File: config.mk
export PLATFORM = ihp-sg13g2
export DESIGN_NAME = serial_adder_flat
export DESIGN_NICKNAME = d
export VERILOG_FILES = /design/src/rtl/serial_adder_if.sv /design/src/rtl/serial_adder.sv /design/src/flat_wrapper.sv
export SDC_FILE = /design/constraint.sdc
export NUM_CORES = 1
export LEC_CHECK = 0
export BUFFER_PORTS_ARGS = -buffer_cell sg13g2_buf_2
export CAP_MARGIN = 15
export CORE_MARGIN = 20
export CORE_UTILIZATION = 29
export DETAILED_ROUTE_END_ITERATION = 6
export GPL_TIMING_DRIVEN = 0
export PLACE_DENSITY = 0.53
export SLEW_MARGIN = 20
export SYNTH_ARGS = -nofsm -noshare
export SYNTH_HDL_FRONTEND = slang
export SYNTH_SLANG_ARGS = --single-unit
File: constraint.sdc
create_clock -name clk -period 2.2 [get_ports clk]
set_clock_uncertainty 0.05 [all_clocks]
set_input_delay 0.22 -clock clk [delete_from_list [all_inputs] [get_ports clk]]
set_output_delay 0.22 -clock clk [all_outputs]
set_load 0.05 [all_outputs]
File: src/rtl/serial_adder_if.sv
// Operand/result bundle for the bit-serial adder: the master issues start with
// two operands, the slave returns status, the sum, the carry and a done strobe.
interface serial_adder_if #(
    parameter int WIDTH = 8
);
    logic             start;
    logic [WIDTH-1:0] augend;
    logic [WIDTH-1:0] addend;
    logic             ready;
    logic             busy;
    logic [WIDTH-1:0] sum;
    logic             outcarry;
    logic             done;

    modport master (
        output start, augend, addend,
        input  ready, busy, sum, outcarry, done
    );

    modport slave (
        input  start, augend, addend,
        output ready, busy, sum, outcarry, done
    );
endinterface

File: src/rtl/serial_adder.sv
// Bit-serial ripple adder: one full-adder bit per clock, LSB first, with a fixed
// WIDTH-cycle RUN phase followed by a single-cycle DONE strobe.
module serial_adder #(
    parameter int WIDTH = 8
) (
    input  logic           clk,
    input  logic           rst_n,
    serial_adder_if.slave  bus
);
    localparam int CW = $clog2(WIDTH + 1);

    localparam logic [1:0] S_IDLE = 2'd0;
    localparam logic [1:0] S_RUN  = 2'd1;
    localparam logic [1:0] S_DONE = 2'd2;

    logic [1:0]       r_state;
    logic [WIDTH-1:0] r_a;
    logic [WIDTH-1:0] r_b;
    logic [WIDTH-1:0] r_sum;
    logic             r_carry;
    logic             r_outcarry;
    logic [CW-1:0]    r_count;

    logic w_s;
    logic w_cNext;
    logic w_last;

    assign w_s     = r_a[0] ^ r_b[0] ^ r_carry;
    assign w_cNext = (r_a[0] & r_b[0]) | (r_carry & (r_a[0] ^ r_b[0]));
    assign w_last  = (r_count == CW'(WIDTH - 1));

    // Status outputs decode straight from state so reset clears them at once.
    assign bus.ready    = (r_state == S_IDLE);
    assign bus.busy     = (r_state == S_RUN);
    assign bus.done     = (r_state == S_DONE);
    assign bus.sum      = r_sum;
    assign bus.outcarry = r_outcarry;

    always_ff @(posedge clk or negedge rst_n) begin
        if (!rst_n) begin
            r_state    <= S_IDLE;
            r_a        <= '0;
            r_b        <= '0;
            r_sum      <= '0;
            r_carry    <= 1'b0;
            r_outcarry <= 1'b0;
            r_count    <= '0;
        end else begin
            case (r_state)
                S_IDLE: begin
                    if (bus.start) begin
                        r_a     <= bus.augend;
                        r_b     <= bus.addend;
                        r_carry <= 1'b0;
                        r_count <= '0;
                        r_state <= S_RUN;
                    end
                end
                S_RUN: begin
                    r_sum   <= {w_s, r_sum[WIDTH-1:1]};
                    r_a     <= r_a >> 1;
                    r_b     <= r_b >> 1;
                    r_carry <= w_cNext;
                    r_count <= r_count + CW'(1);
                    // Carry out is only published once the MSB has been summed.
                    if (w_last) begin
                        r_outcarry <= w_cNext;
                        r_state    <= S_DONE;
                    end
                end
                S_DONE: begin
                    r_state <= S_IDLE;
                end
                default: begin
                    r_state <= S_IDLE;
                end
            endcase
        end
    end
endmodule

File: src/flat_wrapper.sv
// flat-port wrapper written by rule: the top's interface ports become plain ports
module serial_adder_flat 
#(
    parameter int WIDTH = 8
)
  (clk, rst_n, bus_start, bus_augend, bus_addend, bus_ready, bus_busy, bus_sum, bus_outcarry, bus_done);
  serial_adder_if #(.WIDTH(WIDTH)) bus_i ();
  input  logic clk;
  input  logic rst_n;
  input wire logic [$bits(bus_i.start)-1:0] bus_start;
  input wire logic [$bits(bus_i.augend)-1:0] bus_augend;
  input wire logic [$bits(bus_i.addend)-1:0] bus_addend;
  output wire logic [$bits(bus_i.ready)-1:0] bus_ready;
  output wire logic [$bits(bus_i.busy)-1:0] bus_busy;
  output wire logic [$bits(bus_i.sum)-1:0] bus_sum;
  output wire logic [$bits(bus_i.outcarry)-1:0] bus_outcarry;
  output wire logic [$bits(bus_i.done)-1:0] bus_done;
  assign bus_i.start = bus_start;
  assign bus_i.augend = bus_augend;
  assign bus_i.addend = bus_addend;
  assign bus_ready = bus_i.ready;
  assign bus_busy = bus_i.busy;
  assign bus_sum = bus_i.sum;
  assign bus_outcarry = bus_i.outcarry;
  assign bus_done = bus_i.done;
  serial_adder #(.WIDTH(WIDTH)) u_core (.clk(clk), .rst_n(rst_n), .bus(bus_i));
endmodule
==> results of run 1 <==
## how the worst min path moves through the flow
stage,startpoint,end,slack [ps],cells past startpoint
floorplan,u_core.r_b[7],u_core.r_b[7],230,2
global placement,u_core.bus.sum[7],u_core.bus.sum[7],240,2
detailed placement,u_core.bus.sum[7],u_core.bus.sum[7],250,2
CTS,bus_addend[7],u_core.r_b[7],170,3
global route,bus_addend[7],u_core.r_b[7],160,3
finish,bus_addend[7],u_core.r_b[7],180,3
## synth_stat cells
cell / n
nor2_2: 1
nor3_1: 1
o21ai_1: 10
xor2_1: 1
buf_8: 3
nor2_1: 3
inv_1: 4
inv_2: 1
buf_1: 1
mux2_1: 38
a21o_1: 1
and2_1: 1
nand3_1: 3
a21oi_1: 1
or3_1: 1
buf_16: 2
or2_1: 2
and3_1: 1
xnor2_1: 1
nand2b_2: 1
dfrbpq_1: 32
a22oi_1: 1
nand2_1: 5
nor2b_1: 3
## kinds of logic (layout without fill, tap and decap cells)
logic type / Yosys count / count (layout) / share of synthesized area [%]
AO/OA/AOI/OAI: 13 / 13 / 4.39
XOR/XNOR: 2 / 2 / 1.03
buffers and inverters: 11 / 59 / 7.05
flip-flops: 32 / 32 / 55.9
multiplexers: 38 / 38 / 24.6
AND/OR/NAND/NOR: 22 / 22 / 7.11
## area by class of cell
class | count | area share (%)
repair buffers | 39 | 10.3
plain buffers | 6 | 5.15
multi-input cells | 75 | 31.8
flip-flops and latches | 32 | 47.9
clock buffers | 9 | 3.99
inverters | 5 | 0.886
## cells in the final DEF (no fill, tap or decap), drive strengths merged
cell | synthesis | routed
inv | 5 | 5
and3 | 1 | 1
xnor2 | 1 | 1
and2 | 1 | 1
buf | 6 | 54
nor2 | 4 | 4
or3 | 1 | 1
xor2 | 1 | 1
a21o | 1 | 1
nor2b | 3 | 3
o21ai | 10 | 10
or2 | 2 | 2
a21oi | 1 | 1
nand2b | 1 | 1
mux2 | 38 | 38
nand3 | 3 | 3
a22oi | 1 | 1
nor3 | 1 | 1
dfrbpq | 32 | 32
nand2 | 5 | 5
## metrics by stage
stage	utilization [%]	instance area, sq um
after global routing	35.4	3270
final	35.4	3270
after floorplan	-	2810
after global placement	33.3	3080
after CTS	35.4	3270
after detailed placement	34.0	3140
## tightest hold or removal path, stage by stage
cell     delay, ps
buf_2           60
a22oi_1         70
o21ai_1         60
## power by group
part | switching, mW | internal [mW] | total, mW
clock network | 0.128 | 0.149 | 0.278
logic | 0.462 | 0.604 | 1.07
registers | 0.118 | 1.17 | 1.28
total | 0.708 | 1.92 | 2.63
## state kept, by name (all words and copies together) (netlist names)
signal,flops
u_core.bus.sum,8
u_core.r_count,4
u_core.r_b,8
u_core.r_a,8
u_core.r_carry,1
u_core.bus.outcarry,1
u_core.r_state,2
## per-layer routing
metal / track usage, % / wire (um)
Metal3: 5.94 / 2120
Metal4: 0 / 8
Metal5: 0 / 0
Metal2: 8.19 / 2330
==> impl_metrics.tcl, run 1 <==
set metrics [dict create \
    numCtsBuffers 9 \
    slowest_delay_ps 260 \
    yosysWarningCount 1 \
    fp.dieW_um 138 \
    finalNonFillerCells 166 \
    rsz0062_at_grt "false" \
    reg2reg_slack_ps 820 \
    tap_cells 0 \
    dieArea_sq_um 19100 \
    synth_top_cell_by_area "dfrbpq_1" \
    crit_family "buffers and inverters" \
    critPathBufInv 5 \
    hold_path_class "in -> reg" \
    fin_hold_ws_ps 183 \
    num_antenna_cells 0 \
    fmax_ghz 0.692 \
    r2r_cells 7 \
    power_mw 2.63 \
    setup_tns_ps 0 \
    root_buffer "buf_4" \
    drtPass1Iterations 3 \
    cp_max_fo 8 \
    cp_num_cells 6 \
    yosys-top-cells-area "dfrbpq_1 56%, mux2_1 25%, buf_16 3.2%" \
    synthCells 118 \
    cts_tree "built" \
    ctsHoldBuffers 0 \
    grt_pass1_wl_mm 7.20 \
    crit_path_top_delay_cell "dfrbpq_1" \
    fillers 607 \
    synth_seq_cells 32 \
    cap_violations 0 \
    worst-setup-path-type "reg -> out" \
    h-tree-depth 3 \
    core-area_sq_um 9250 \
    grt_usage_pct 3.47 \
    ys_seq_area_share_pct 55.9 \
    tightest_slew_ps 244 \
    num_vias 968 \
    gp_congestion 0.512 \
    area_delta_synth_final_pct 16.7 \
    slew_headroom_pct 90.3 \
    clk_pin_slew_ps 40 \
    vdd_drop_max_uv 4810 \
    start_kind "flop" \
    post-cts-setup-buffers 0 \
    p_leak_nw 390 \
    timing.rr.start "u_core.r_state[0]" \
    fanout_violations 0 \
    numPortBuffers 30 \
    startpoint "u_core.r_state[0]" \
    endpoint "bus_busy" \
    hold_viol 0 \
    cp-end-kind "output port" \
    ys_types 24 \
    detail_route.wl_per_cell_um 26.9 \
    power.density_nw_per_um2 803 \
    maxSlewViolCount 0 \
    cp.required_ps 1930 \
    multi_input_area_sq_um 1040 \
    via_per_inst 5.83 \
    period_share_pct 65.7 \
    dp_slack_ps 808 \
    setup_viol_count_final 0 \
    worst_slack_ps 754 \
    grt_pass1_vias 1130 \
    yosysTopAreaCellShare_pct 55.9 \
    dp_hpwl_mm 3.46 \
    cts_resized 0 \
    synth.avg_cell_area_sq_um 23.8 \
    antenna_found_initial 0 \
    worstPathCellList "nand2b_2, buf_8, buf_16, buf_1, inv_1, buf_2" \
    detail_route.iter0.violations 36 \
    arrival_ps 1180 \
    place_inst 157 \
    die_h_um 138 \
    syn_area_sq_um 2810 \
    status "finished, final reports clean" \
    clock-sinks 32 \
    syn_nets 137 \
    layout-drive-gt1-share_pct 28.3 \
    grt_max_degree 9 \
    fp-row-count 25 \
    cts_buffer_depth 2 \
    drc 0 \
    io_pins 31 \
    reg2reg_to "u_core.bus.sum[0]" \
    clk_latency_ps 210 \
    grt_overflow_total 0 \
    nNetsFinal 187 \
    start_util_pct 30.3 \
    finalWorstPathRequiredPeriod_ps 1450 \
    drt_wl_total_mm 4.46 \
    seq_area_sq_um 1570 \
    ant_nets 0 \
]
No activity file was read; power rests on OpenSTA's default activity.
==> inputs of run 2 (changes only) <==
PLACE_DENSITY = 0.55   (was 0.53)
clock period = 1.25 ns   (was 2.2 ns; I/O delays follow)
==> impl_metrics.tcl, run 2 (same netlist as run 1, synthesis figures left out) <==
set metrics [dict create \
    status "finished, final reports clean" \
    hold_depth 3 \
    maxSlewViolCount 0 \
    r2r_cells 7 \
    cp_max_fo 8 \
    grt_max_degree 9 \
    period_share_pct 94.1 \
    drc 0 \
    clk_latency_ps 220 \
    timing.rr.start "u_core.r_state[1]" \
    arrival_ps 1000 \
    grt_usage_pct 3.54 \
    grt_overflow_total 0 \
    vdd_drop_max_uv 7700 \
    root_buffer "buf_4" \
    worst-setup-path-type "reg -> out" \
    die_h_um 138 \
    critical_path.most_common_cell "buf_4" \
    reg2reg_to "u_core.bus.sum[6]" \
    power_mw 4.66 \
    start_kind "flop" \
    wl_metal4_um 24 \
    layout-drive-gt1-share_pct 30.7 \
    dp_slack_ps -155 \
    area_delta_synth_final_pct 17.3 \
    fp.dieW_um 138 \
    mostFrequentLayoutCell "mux2_1" \
    start_util_pct 30.3 \
    crit_path_top_delay_cell "dfrbpq_1" \
    cp-end-kind "output port" \
    fin_hold_ws_ps 77.1 \
    hold_viol 0 \
    final_cell_area_sq_um 3290 \
    seq_area_sq_um 1570 \
    via_per_inst 5.93 \
    slew_headroom_pct 90.9 \
    cap_violations 0 \
    fmax_ghz 0.850 \
    metal2_length_mm 2.37 \
    finalNonFillerCells 166 \
    power.density_nw_per_um2 1420 \
    setup_tns_ps 0 \
    drtPass1Iterations 4 \
    num_vias 984 \
    numCtsBuffers 9 \
    antenna_found_initial 0 \
    worstPathCellList "nand2b_2, buf_8, buf_16, buf_4, inv_1, buf_4" \
    grt_pass1_vias 1115 \
    slowest_delay_ps 190 \
    cts_tree "built" \
    mostFrequentLayoutCells "38 x mux2_1, 31 x buf_2, 31 x dfrbpq_1, 11 x buf_4, 10 x o21ai_1" \
    finalWorstPathRequiredPeriod_ps 1180 \
    detail_route.iter0.violations 24 \
    fillers 582 \
    fanout_violations 0 \
    min_from "bus_addend[7]" \
    ctsHoldBuffers 0 \
    reg2reg_slack_ps 120 \
    num_antenna_cells 0 \
    tightest_slew_ps 229 \
    io_pins 31 \
    dieArea_sq_um 19100 \
    place_inst 157 \
    h-tree-depth 3 \
    detail_route.wl_per_cell_um 27.7 \
    gp_congestion 0.508 \
    core-area_sq_um 9250 \
    dr_wl_metal3_mm 2.21 \
    grt_pass1_wl_mm 7.27 \
    clk_pin_slew_ps 40 \
    rsz0062_at_grt "false" \
    fp-row-count 25 \
    ant_nets 0 \
    cp.required_ps 1080 \
    cts_buffer_depth 2 \
    hold_path_class "in -> reg" \
    drt_wl_total_mm 4.60 \
    p_leak_nw 395 \
    numPortBuffers 30 \
    worst_slack_ps 73.7 \
    hold_end "u_core.r_b[7]" \
    multi_input_area_sq_um 1040 \
    tap_cells 0 \
    setup_viol_count_final 0 \
    clock-sinks 32 \
    dp_hpwl_mm 3.59 \
    placed_area_sq_um 3140 \
    nNetsFinal 187 \
    final_core_util_pct 35.6 \
]
## run 2: area by class of cell
cell class	count	share of cell area, %
Inverter	5	0.882
Multi-Input combinational cell	75	31.6
Clock buffer	9	3.97
Timing Repair Buffer	39	10.7
Buffer	6	5.12
Sequential cell	32	47.7
## run 2: critical path, delay by kind of cell (launching register included)
family / cells / cell delay (ps)
flops: 1 / 190
simple gates: 1 / 110
buf+inv: 5 / 490
## run 2: timing repair
| item | 4_1_cts | 5_1_grt |
|---|---|---|
| setup endpoints to repair | 15 | 8 |
| gates cloned | 0 | 0 |
| resized for setup | 5 | 1 |
| setup buffers | 0 | 0 |
## run 2: worst max path at each step
stage | cells after the start | startpoint | slack (ps) | endpoint
detailed placement | 7 | u_core.r_state[0] | -160 | u_core.bus.sum[6]
CTS | 6 | u_core.r_state[0] | 9 | u_core.r_b[6]
finish | 6 | u_core.r_state[1] | 70 | bus_busy
global route | 6 | u_core.r_state[1] | 2 | bus_busy
floorplan | 4 | u_core.r_state[1] | 150 | u_core.r_a[7]
global placement | 5 | u_core.r_state[0] | 240 | u_core.r_b[4]
## run 2: power breakdown
group          total, mW  switching, mW  internal, mW
registers           2.27          0.208          2.06
clock network      0.492          0.229         0.262
logic               1.91          0.814          1.09
total               4.66           1.25          3.41
## run 2: routing by layer
metal   global-route usage (%)  vias up  share of wire (%)
Metal3                    6.20        6                 48
Metal5                       0        -                  0
Metal2                    8.16      444                 52
Metal4                       0        0               0.52
Metal1                       -      534                  -
